--- src/rtl/packet_tx_pkg.sv ---
// packet_tx_pkg: shared router constants, FSM state encodings and buffer select codes
package packet_tx_pkg;
  localparam int PKT_W = 55;
  typedef enum logic [1:0] {
    WAIT_TOKEN = 2'd0,
    SEND       = 2'd1,
    PASS       = 2'd2
  } state_t;
  typedef enum logic [2:0] {
    SEL_LOCAL = 3'd0,
    SEL_NORTH = 3'd1,
    SEL_EAST  = 3'd2,
    SEL_SOUTH = 3'd3,
    SEL_WEST  = 3'd4
  } buf_sel_t;
endpackage

--- src/rtl/packet_tx_byte_mux.sv ---
// tx_byte_mux: selects link byte idx of a packet, MSB first, top byte zero-extended
// pkt: packet from the holding register; idx: byte index; sel_byte: selected byte
module tx_byte_mux #(
  parameter int PKT_W  = 55,
  parameter int NBYTES = 7,
  parameter int IW     = 3
) (
  input  logic [PKT_W-1:0] pkt,
  input  logic [IW-1:0]    idx,
  output logic [7:0]       sel_byte
);
  import packet_tx_pkg::*;
  logic [8*NBYTES-1:0] ext;
  assign ext      = (8*NBYTES)'(pkt);
  assign sel_byte = ext[8*(NBYTES-1-int'(idx)) +: 8];
endmodule

--- src/rtl/packet_tx.sv ---
// packet_tx: token-ring node transmitter, holds one packet and sends it bytewise when granted the token
// pkt_in/pkt_valid/pkt_ready: packet load handshake into the holding register
// token_in/token_out: ring token grant in and pass-on pulse out
// tx_data/tx_valid/tx_first/tx_ready: byte link, pkt_sent pulses on the last accepted byte
// token_err: sticky flag for a token seen while not waiting for it
module packet_tx #(
  parameter int PKT_W  = packet_tx_pkg::PKT_W,
  parameter int NBYTES = (PKT_W + 7) / 8
) (
  input  logic             clk,
  input  logic             rst_n,
  input  logic [PKT_W-1:0] pkt_in,
  input  logic             pkt_valid,
  output logic             pkt_ready,
  input  logic             token_in,
  output logic             token_out,
  output logic [7:0]       tx_data,
  output logic             tx_valid,
  output logic             tx_first,
  input  logic             tx_ready,
  output logic             pkt_sent,
  output logic             token_err
);
  import packet_tx_pkg::*;
  localparam int IW = NBYTES > 1 ? $clog2(NBYTES) : 1;
  localparam logic [IW-1:0] LAST = IW'(NBYTES - 1);
  state_t            state;
  logic [PKT_W-1:0]  hold;
  logic              full;
  logic [IW-1:0]     idx;
  logic [7:0]        mux_byte;
  logic              send;
  tx_byte_mux #(.PKT_W(PKT_W), .NBYTES(NBYTES), .IW(IW)) u_mux (
    .pkt      (hold),
    .idx      (idx),
    .sel_byte (mux_byte)
  );
  // All link outputs decode straight from registered state, so they drop with reset asynchronously
  assign send      = state == SEND;
  assign pkt_ready = !full;
  assign tx_valid  = send;
  assign tx_first  = send && idx == '0;
  assign tx_data   = send ? mux_byte : 8'h00;
  assign pkt_sent  = send && tx_ready && idx == LAST;
  assign token_out = state == PASS;
  always_ff @(posedge clk or negedge rst_n) begin
    if (!rst_n) begin
      state     <= WAIT_TOKEN;
      hold      <= '0;
      full      <= 1'b0;
      idx       <= '0;
      token_err <= 1'b0;
    end else begin
      if (pkt_valid && !full) begin
        hold <= pkt_in;
        full <= 1'b1;
      end
      if (token_in && state != WAIT_TOKEN) token_err <= 1'b1;
      case (state)
        // full is the pre-edge value, so a same-edge load still passes the token
        WAIT_TOKEN: if (token_in) begin
          state <= full ? SEND : PASS;
          idx   <= '0;
        end
        SEND: if (tx_ready) begin
          if (idx == LAST) begin
            state <= PASS;
            full  <= 1'b0;
            hold  <= '0;
            idx   <= '0;
          end else idx <= idx + 1'b1;
        end
        PASS:    state <= WAIT_TOKEN;
        default: state <= WAIT_TOKEN;
      endcase
    end
  end
endmodule

--- config.mk ---
export PLATFORM = asap7
export DESIGN_NAME = packet_tx
export DESIGN_NICKNAME = d
export VERILOG_FILES = /design/src/rtl/packet_tx_pkg.sv /design/src/rtl/packet_tx_byte_mux.sv /design/src/rtl/packet_tx.sv
export SDC_FILE = /design/constraint.sdc
export NUM_CORES = 1
export LEC_CHECK = 0
export ABC_AREA = 1
export BUFFER_PORTS_ARGS = -buffer_cell BUFx2_ASAP7_75t_R
export CAP_MARGIN = 25
export CORE_ASPECT_RATIO = 1.5
export CORE_UTILIZATION = 59
export CORNER = TC
export CTS_BUF_LIST = BUFx2_ASAP7_75t_R
export DETAILED_ROUTE_END_ITERATION = 12
export PLACE_DENSITY = 0.87
export SLEW_MARGIN = 20
export SYNTH_ARGS = -nofsm -noshare
export SYNTH_HDL_FRONTEND = slang
export SYNTH_SLANG_ARGS = --single-unit
--- constraint.sdc ---
# times in ps, capacitances in fF
create_clock -name clk -period 250 [get_ports clk]
set_input_delay 12.5 -clock clk [delete_from_list [all_inputs] [get_ports clk]]
set_output_delay 12.5 -clock clk [all_outputs]
set_load 0.5 [all_outputs]
Yosys cells after proc, flatten, opt, wreduce, memory -nomap -nowiden
Cells that the tools add are included.
{ "totals": {"register_bits": 62, "in_bits": 60, "out_inout_bits": 14} }
{ "classes": {"n_addsub": 2, "n_eq_ne": 6, "shifts": 1, "mux": 18, "reduce_logical": 12} }
{ "op_table": {"columns": ["cell", "n"], "rows": [
  ["$mux W55", 4],
  ["$shiftx A56 B32 Y8", 1],
  ["$mux W3", 3],
  ["$mux W2", 4],
  ["$mux W8", 1],
  ["$pmux W3 S2", 1],
  ["$reduce_and A3 Y1", 2],
  ["$logic_and A1 B1 Y1", 5],
  ["$mux W1", 4],
  ["$ne A2 B2 Y1 const B", 2],
  ["$pmux W2 S2", 1],
  ["$reduce_bool A2 Y1", 2],
  ["$sub A3 B3 Y4 const A", 1],
  ["$add A3 B1 Y3 const B", 1],
  ["$eq A3 B3 Y1 const B", 1],
  ["$logic_not A3 Y1", 1],
  ["$eq A2 B1 Y1 const B", 1],
  ["$eq A2 B2 Y1 const B", 1],
  ["$logic_not A2 Y1", 1],
  ["$ne A2 B1 Y1 const B", 1],
  ["$logic_not A1 Y1", 1]
]} }

Depth between registers and ports, before layout
Gate-level depths: netlist (run 1).
{ "logic_depth": {"depth_word": 6, "ltp_mapped": 7} }

Cells and area by module
A second synthesis (run 1) with hierarchy kept.
{ "unflattened": {"hier_cells": 477, "area_unflattened_um2": 62.009} }
{ "modules_own_cells": {"columns": ["mod", "instances", "cells_per_inst", "area_per_inst_um2", "seq_area_each_um2"], "rows": [
  ["packet_tx", 1, 356, 48.887, 23.503],
  ["tx_byte_mux", 1, 121, 13.122, 0.000]
]} }

Worst setup path after synthesis (run 1)
No wires, ideal clock.
{ "synth_timing": {"path_kind": "reg-to-reg", "startpoint": "register state[1]", "endpoint": "register hold[35]", "setup_time_ps": 18.7, "arrival_time_ps": 210.6, "required_time_ps": 231.3, "slack_ps": 20.7, "stages_incl_launch_ff": 7, "path_buffers": 2, "synth_period_minus_slack_ps": 229.3, "cell_sequence": "DFFASRHQNx1 -> NAND2x2 -> NOR2x2 -> NAND2x2 -> BUFx12f -> BUFx12f -> AND2x2"} }
{ "synth_via": {"elab_chain_cells": 2} }
{ "synth_rtl": {"columns": ["item", "line", "rtl"], "rows": [
  ["start, declared", "packet_tx.sv:27", "state_t state;"],
  ["start signal, assigned", "packet_tx.sv:62", "state <= full ? SEND : PASS;"],
  ["$eq A2 B1 Y1", "packet_tx.sv:59", "case (state)"],
  ["$mux W55", "packet_tx.sv:59", null],
  ["end signal, assigned", "packet_tx.sv:55", "hold <= pkt_in;"],
  ["end, declared", "packet_tx.sv:28", "logic [PKT_W-1:0] hold;"]
]} }
No other way between the ends.
A chain may end at the register's enable or synchronous reset.

Final worst setup path (run 1)
{ "layout_timing": {"startpoint": "register idx[0]", "endpoint": "output port tx_data[6]"} }
{ "layout_via": {"elab_chain_cells": 3} }
{ "layout_rtl": {"columns": ["item", "line", "rtl"], "rows": [
  ["start, declared", "packet_tx.sv:30", "logic [IW-1:0] idx;"],
  ["start signal, assigned", "packet_tx.sv:71", "end else idx <= idx + 1'b1;"],
  ["$sub A3 B3 Y4", "packet_tx_byte_mux.sv:15", "assign sel_byte = ext[8*(NBYTES-1-int'(idx)) +: 8];"],
  ["$shiftx A56 B32 Y8", "packet_tx_byte_mux.sv:15", null],
  ["$mux W8", "packet_tx.sv:43", "assign tx_data = send ? mux_byte : 8'h00;"],
  ["end, declared", "packet_tx.sv:17", "output logic [7:0] tx_data,"]
]} }
No other way between the ends.

==> impl_metrics.ini, run 1 <==
[worst_setup_path]
startpoint = idx[0]$_DFFE_PN0P_
reg2reg_from = idx[2]$_DFFE_PN0P_
crit_buf_inv = 3
path_class = reg -> out
path_cells = INVx1 > NAND2x1 > BUFx6f > OAI21x1 > NOR3x1 > NOR2x1 > BUFx3
ff2ff_setup_slack_ps = -26
cp_data_arrival_time_ps = 301
crit_path_max_fanout = 7
cpPeakStageDelay_ps = 85
critPathSlowestCell = DFFASRHQNx1
critPathCaptureType = output port
cp_top_family = flip-flops
worst_ep_required_time_ps = 238
start_kind = flip-flop

[die]
die_y_um = 13.9
core_area_um2 = 91.5
ios = 74
die_area_um2 = 138
die_w_um = 9.92
start_util_pct = 60.7
rows = 43

[worst_hold_path]
hold_start = pkt_in[47]
hp-class = in -> reg

[clock_tree]
cts_tree = built
cts_made_buffers = 9
ctsHtreeMaxLevel = 3
cts.clk_slew.worst_paths_ps = 36
numClockSinks = 62
cts.path.max_buffers = 2
clockRootBuffer = BUFx2
clock_latency_ps = 68

[drt]
highest_layer = M5
post_drt_via_cell_ratio = 6.44
ant_nets = 0
wl_um = 1730
vias = 5091
wl_m3_um = 955
dr.pass1.iters = 4
wl_m4_um = 199
drc_errors = 0
drt_iter0_drc = 146
wire_per_inst_um = 2.18
wl_m2_um = 480

[cells_and_area]
nets = 760
diodes = 0
nFillCells = 262
final_layout_size_suffix_gt1_share_pct = 49.8
final_core_util_pct = 90.7
synthToLayoutAreaGrowth_pct = 49.4
multi_input_area_um2 = 30.0
regArea_um2 = 23.5

[place]
place_congestion = 0.552
dp_slack_ps = 15.8
io_buffers = 73
dpl.hpwl_um = 835

[logic_synthesis]
netlist_area_um2 = 55.6
syn_inst = 410
yosys_warnings = 1
ys_ff_latch = 62
synth_area_per_cell_um2 = 0.136
ys_seq_area_share_pct = 42.3
ys_types = 22

[timing]
fin_setup_tns_ps = -1459
rsz0062_at_grt = yes
fmax_mhz = 3190
period_needed_ps = 314
setup_viol = 63
slew_violations = 0
timing.final.crit_share_pct = 126
hold_violations = 0
maxSlewHeadroom_pct = 58.9
worst_slack_ps = -63.9
worst_hold_slack_ps = 8.57
worst_slew_pin_slew_ps = 131
finalClockSkew_ps = 6.91

[run_status]
status = finished with violations
violations = negative setup slack

[pwr]
total_power_mw = 2.07
power.density_nw_per_um2 = 24900
leakagePower_nw = 68.9
ir_worst_vdd_mv = 9.59

[grt]
grt_pass1_wl_um = 2180
grt_use_total_pct = 12.6
grt_pass1_vias = 4619
grt.overflow.total = 0
grt_start_max_net_pins = 38

[run]
drv_cap = 0
==> worst min-delay path, cell delays in order <==
cell,delay [ps]
BUFx2,15
BUFx2,17
BUFx2,17
AO21x1,20
AND2x4,17
==> cell usage in the layout, fill, tap and decap left out <==
cell type and n:
DFFASRHQNx1 62, BUFx12f 9, AND2x4 42, AND2x2 38, INVx4 2, BUFx4f 1
TIEHIx1 62, INVx6 2, INVx1 28, INVx3 3, BUFx6f 22, NOR2x2 4
AO21x1 58, NOR2x1 81, OA21x2 1, BUFx3 26, NAND2x2 2, NOR3x1 7
AND3x1 2, NAND2x1 7, AOI21x1 4, OAI21x1 42, NAND3x1 1, BUFx2 196
INVx2 3
==> timing repair <==
action,4_1_cts,5_1_grt
setup endpoints to repair,11,67
setup buffers,15,12
gates cloned,2,4
pin swaps,13,6
gates resized for setup,33,68
hold buffers,122,1
hold endpoints to repair,87,1
==> where the power goes <==
group | internal (mW) | leakage (nW) | switching (mW)
Combinational | 0.708 | 57.1 | 0.580
Clock | 0.0505 | 1.08 | 0.112
Sequential | 0.480 | 10.6 | 0.136
Total | 1.24 | 68.9 | 0.828
==> synth_stat cells, drive strengths merged <==
cell type	number	area (um2)
NOR2	85	7.55
AND3	2	0.175
NAND3	1	0.160
INV	32	1.47
NOR3	7	1.12
AOI21	4	0.467
OAI21	42	4.90
NAND2	9	0.904
TIEHI	1	0.0437
DFFASRHQN	62	23.5
BUF	26	2.70
AO21	58	5.07
AND2	80	7.41
OA21	1	0.102
==> layout make-up <==
type	count	area share, %
Clock buffer	11	0.966
Clock inverter	5	0.404
Inverter	32	1.90
Multi-Input combinational cell	289	36.2
Sequential cell	62	28.3
Tap cell	86	3.02
Tie cell	62	3.27
Timing Repair Buffer	243	25.8
Timing Repair inverter	1	0.140
==> worst paths after layout <==
| kind | depth (start not counted) | endpoint |
|---|---|---|
| worst max-delay path | 7 | tx_data[6] |
| worst min-delay path | 5 | hold[47]$_DFF_PN0_ |
| worst max register to register | 9 | hold[22]$_DFF_PN0_ |
| worst min register to register | 2 | state[0]$_DFFE_PN0P_ |
| max in group asynchronous | 5 | hold[50]$_DFF_PN0_ |
| min in group asynchronous | 5 | hold[30]$_DFF_PN0_ |
==> logic make-up after synthesis <==
logic type | synth area share, %
other cells | 0.0787
simple gates | 31.2
buf+inv | 7.50
compound gates | 19.0
flops | 42.3
==> metrics by stage <==
stage	instances	instance area (um2)
floorplan	471	58.2
global placement	620	65.4
detailed placement	620	65.4
CTS	775	78.0
global route	791	83.0
finish	791	83.0
==> sequential cells by signal, summed over array words and instances, names as in the netlist <==
register   count
state          2
hold          55
token_err      1
idx            3
full           1
==> metal layers <==
metal | vias up | global-route usage (%)
M5 | 0 | 5.26
M6 | 0 | 0
M7 | - | 0
M3 | 498 | 27.7
M4 | 84 | 3.48
M2 | 2702 | 24.8
M1 | 1807 | -
Note: power is estimated with default switching activity, not from simulation.
==> run 2, diff against run 1 <==
- SLEW_MARGIN: 20 -> unset
- TNS_END_PERCENT: unset -> 50
==> run 2 against run 1 <==
  * The flow still finishes with violations (negative setup slack)
  * Worst hold slack better by 2.1 ps
  * Die area stayed put
  * Clock power barely moved
  * Core utilization fell by 2.2 points
  * Register-to-register slack got worse by 8 ps
  * Largest cell class unchanged
  * Largest power group unchanged
  * Highest routed layer is now M7
==> impl_metrics.ini, run 2 (same netlist as run 1, synthesis figures left out) <==
[clock_tree]
cts_made_buffers = 9
cts_tree = built
numClockSinks = 62
clock_latency_ps = 66
clockRootBuffer = BUFx2
cts.clk_slew.worst_paths_ps = 34
cts.path.max_buffers = 2
ctsHtreeMaxLevel = 3

[drt]
post_drt_via_cell_ratio = 6.39
drt_iter0_drc = 69
wire_per_inst_um = 2.07
wl_um = 1620
dr.pass1.iters = 3
vias = 4989
drc_errors = 0
ant_nets = 0

[die]
die_area_um2 = 138
core_area_um2 = 91.5
start_util_pct = 60.7
ios = 74
die_y_um = 13.9
die_w_um = 9.92
rows = 43

[timing]
setup_viol = 66
finalClockSkew_ps = 6.20
maxSlewHeadroom_pct = 61.3
worst_slack_ps = -53.6
worst_slew_pin_slew_ps = 124
hold_violations = 0
timing.final.crit_share_pct = 121
fmax_mhz = 3290
rsz0062_at_grt = yes
period_needed_ps = 304
slew_violations = 0

[run]
drv_cap = 0

[cells_and_area]
final_common_cell = BUFx2
largest_register = hold
biggestRegsByFlops = hold (55), idx (3), state (2)
diodes = 0
synthToLayoutAreaGrowth_pct = 45.7
final_core_util_pct = 88.5
largest_register_ffs = 55
nFillCells = 301
nets = 750
final_layout_size_suffix_gt1_share_pct = 49.4
fin_cells = 781
most-common-layout-cells = 197 x BUFx2, 81 x NOR2x1, 62 x DFFASRHQNx1, 62 x TIEHIx1, 58 x AO21x1

[place]
io_buffers = 73
dpl.hpwl_um = 835
dp_cells = 620
place_congestion = 0.552

[grt]
grt_use_total_pct = 12.6
grt_pass1_vias = 4580
grt_pass1_wl_um = 2180
grt_start_max_net_pins = 38
grt.overflow.total = 0

[worst_setup_path]
cp_data_arrival_time_ps = 291
cpPeakStageDelay_ps = 88
crit_buf_inv = 3
cp_top_family = flip-flops
path_class = reg -> out
critPathCaptureType = output port
critPathSlowestCell = DFFASRHQNx1
worst_ep_required_time_ps = 238
crit_path_max_fanout = 7
path_cells = INVx2 > NAND2x2 > BUFx6f > OAI21x1 > NOR3x1 > NOR2x1 > BUFx3
start_kind = flip-flop

[worst_hold_path]
hp-class = in -> reg

[run_status]
violations = negative setup slack
status = finished with violations

[pwr]
power.density_nw_per_um2 = 24700
total_power_mw = 2.00
leakagePower_nw = 64.5
ir_worst_vdd_mv = 9.42
[run 2: timing repair]
item	in CTS	in global routing
gates cloned	1	5
hold buffers	122	1
setup buffers	12	4
setup endpoints to repair	11	67
gates resized for setup	27	48
hold endpoints to repair	87	1
pin swaps	13	7
[run 2: power breakdown]
group / internal (mW) / switching (mW) / total (mW)
Sequential: 0.480 / 0.133 / 0.613
Combinational: 0.658 / 0.565 / 1.22
Clock: 0.0505 / 0.110 / 0.160
Total: 1.19 / 0.807 / 2.00
[run 2: metrics by stage]
| step | instance area [um2] | hold WS [ps] | worst slack (ps) | TNS, ps |
|---|---|---|---|---|
| 2_1_floorplan | 58.2 | -8.66 | 20.7 | 0 |
| 3_3_place_gp | 65.4 | 35.5 | 19.4 | 0 |
| 3_5_place_dp | 65.4 | 35.7 | 15.8 | 0 |
| 4_1_cts | 77.6 | 1.41 | -43.2 | -542 |
| 5_1_grt | 81.0 | 5.14 | -62.2 | -1687 |
| 6_report | 81.0 | 10.6 | -53.6 | -1487 |
[run 2: final cells by class]
class	instances	area [um2]	area share, %
Timing Repair Buffer	233	19.9	24.6
Clock inverter	5	0.335	0.414
Tie cell	62	2.71	3.35
Sequential cell	62	23.5	29.0
Clock buffer	11	0.802	0.990
Inverter	32	1.53	1.89
Timing Repair inverter	1	0.0729	0.0900
Multi-Input combinational cell	289	29.6	36.5
Tap cell	86	2.51	3.10
[run 2: final timing paths]
path,from,end,slack [ps],cells past startpoint
max,idx[0]$_DFFE_PN0P_,tx_data[6],-54,7
min,pkt_in[45],hold[45]$_DFF_PN0_,11,5
max reg2reg,idx[2]$_DFFE_PN0P_,hold[6]$_DFF_PN0_,-34,9
min reg2reg,full$_DFF_PN0_,state[0]$_DFFE_PN0P_,74,2
max in group asynchronous,rst_n,hold[50]$_DFF_PN0_,183,5
min in group asynchronous,rst_n,hold[24]$_DFF_PN0_,14,5
[run 2: worst reg2reg max path: stages (launching register included)]
cell         delay, ps
DFFASRHQNx1         71
BUFx6f              29
BUFx6f              21
NOR2x2              15
AND2x4              24
NAND2x2             16
BUFx6f              30
BUFx6f              25
BUFx12f             18
AND2x4              22
[run 2: routing by layer]
| layer | vias up | wire [um] | global-route usage [%] |
|---|---|---|---|
| M2 | 2669 | 462 | 24.7 |
| M5 | 2 | 86 | 6.01 |
| M7 | - | 1 | 0 |
| M1 | 1787 | - | - |
| M3 | 452 | 887 | 27.2 |
| M6 | 2 | 0 | 0 |
| M4 | 77 | 181 | 3.81 |
==> run 3, diff against run 2 <==
- CELL_PAD_IN_SITES_DETAIL_PLACEMENT: unset -> 1
- CELL_PAD_IN_SITES_GLOBAL_PLACEMENT: unset -> 2
- CORE_UTILIZATION: 59 -> 38
- PLACE_DENSITY: 0.87 -> 0.86
- SLEW_MARGIN: unset -> 20
==> run 3 against run 2 <==
  * Routed wire length shrank 12%
  * Highest routed layer is now M5
  * Final cell count grew 3.3%
  * Global-route usage shrank 4.0 points
  * The run still ends with negative setup slack unresolved
  * Sequential power shrank 3%
  * Critical path depth shrank 1
  * Die area grew 45%
  * Setup slack gained 13 ps
  * Critical path type unchanged
  * Maximum frequency grew 4.3%
  * Final area grew 0.31%
  * Core utilization shrank 32 points
==> impl_metrics.ini, run 3 (same netlist as run 1, synthesis figures left out) <==
[drt]
wire_per_inst_um = 1.77
wl_m4_um = 80
drt_iter0_drc = 53
post_drt_via_cell_ratio = 5.52
ant_nets = 0
dr.pass1.iters = 3
drc_errors = 0
wl_m3_um = 778
vias = 4451
wl_m2_um = 504
wl_um = 1430

[clock_tree]
cts.clk_slew.worst_paths_ps = 36
cts.path.max_buffers = 2
numClockSinks = 62
cts_tree = built
cts_made_buffers = 9
clock_latency_ps = 67
ctsHtreeMaxLevel = 3
clockRootBuffer = BUFx2

[timing]
worst_slack_ps = -41.1
period_needed_ps = 291
maxSlewHeadroom_pct = 74.4
setup_viol = 67
rsz0062_at_grt = yes
fmax_mhz = 3440
worst_slew_pin_slew_ps = 82.0
fin_setup_tns_ps = -707
hold_violations = 0
slew_violations = 0
finalClockSkew_ps = 6.88
timing.final.crit_share_pct = 116

[worst_hold_path]
hp-class = in -> async

[worst_setup_path]
critPathCaptureType = output port
cp_data_arrival_time_ps = 279
reg2reg_from = state[0]$_DFFE_PN0P_
worst_ep_required_time_ps = 238
startpoint = idx[0]$_DFFE_PN0P_
ff2ff_setup_slack_ps = -10
r2r_end = hold[21]$_DFF_PN0_
r2r_cells = 7
path_class = reg -> out
crit_path_max_fanout = 9
start_kind = flip-flop

[grt]
grt.overflow.total = 0
grt_use_total_pct = 8.62
grt.busiest_layer = M3
grt_pass1_vias = 4528
m4_usage_pct = 1.89
grt_start_max_net_pins = 57
grt_pass1_wl_um = 2170
grtUsagem2_pct = 18.1
m3_usage_pct = 18.8

[die]
rows = 54
die_y_um = 16.8
core_area_um2 = 143
start_util_pct = 38.8
die_w_um = 11.9
die_area_um2 = 200
ios = 74

[place]
dpl.hpwl_um = 938
place_congestion = 0.572
placed_cell_area_um2 = 66.0
dp_slack_ps = 11.0
io_buffers = 73
dp_cells = 641

[run]
drv_cap = 0

[cells_and_area]
most-common-layout-cells = 199 x BUFx2, 80 x NOR2x1, 68 x AND2x2, 62 x DFFASRHQNx1, 62 x TIEHIx1
biggestRegsByFlops = hold (55), idx (3), state (2)
final_common_cell = BUFx2
final_area_um2 = 81.2
final_core_util_pct = 56.7
largest_register = hold
fin_cells = 807
nets = 754
synthToLayoutAreaGrowth_pct = 46.1
largest_register_ffs = 55
final_layout_size_suffix_gt1_share_pct = 49.8
diodes = 0

[run_status]
status = finished with violations
violations = negative setup slack

[pwr]
swShare_pct = 39.7
power.density_nw_per_um2 = 24100
ir_worst_vdd_mv = 6.62
leakagePower_nw = 63.5
internal-power_mw = 1.18
power_frac_comb_pct = 60.7
power_switching_mw = 0.776
seq_power_share_pct = 30.5
clock_power_share_pct = 8.8
-- run 3: repair_timing --
action,CTS,global route
setup endpoints to repair,11,67
hold endpoints to repair,122,0
hold buffers,123,0
setup buffers,11,12
pin swaps,5,8
cloned,2,4
gates resized for setup,25,29
-- run 3: power by group through the flow --
stage | Combinational (mW) | Clock (mW) | Sequential, mW
floorplan | 0.836 | 0 | 0.588
global placement | 0.984 | 0 | 0.612
detailed placement | 0.993 | 0 | 0.613
CTS | 1.10 | 0.173 | 0.597
global route | 1.24 | 0.183 | 0.607
finish | 1.19 | 0.172 | 0.597
-- run 3: worst max path at each step --
stage	endpoint	slack, ps	cells past startpoint
finish	tx_data[7]	-41	6
global route	tx_data[5]	-54	7
CTS	tx_data[7]	-40	6
detailed placement	tx_data[4]	11	6
global placement	tx_data[2]	13	6
floorplan	hold[35]$_DFF_PN0_	21	6
-- run 3: metrics by stage --
stage               total power, mW  hold WS (ps)
detailed placement             1.61          20.7
global route                   2.03          3.51
finish                         1.96          7.52
CTS                            1.87          4.86
floorplan                      1.42         -8.66
global placement               1.60          19.8
-- run 3: final cells by class --
type,count,area (um2)
Tie cell,62,2.71
Clock buffer,9,0.656
Sequential cell,62,23.5
Tap cell,108,3.15
Multi-Input combinational cell,289,28.4
Timing Repair inverter,1,0.102
Clock inverter,7,0.598
Fill cell,1086,62.1
Inverter,32,1.55
Timing Repair Buffer,237,20.6
-- run 3: worst max-delay path, stage by stage, from the launching register on --
cell and delay, ps:
DFFASRHQNx1 78, BUFx4f 37, AND2x4 28, NAND2x1 11, NAND3x1 18, NOR2x1 17, BUFx2 21
-- run 3: per-layer routing --
layer	vias to the layer above	part of all wire (%)
M1	1795	-
M2	2397	35
M3	197	55
M4	62	5.6
M5	0	4.4
M6	0	0
M7	-	0
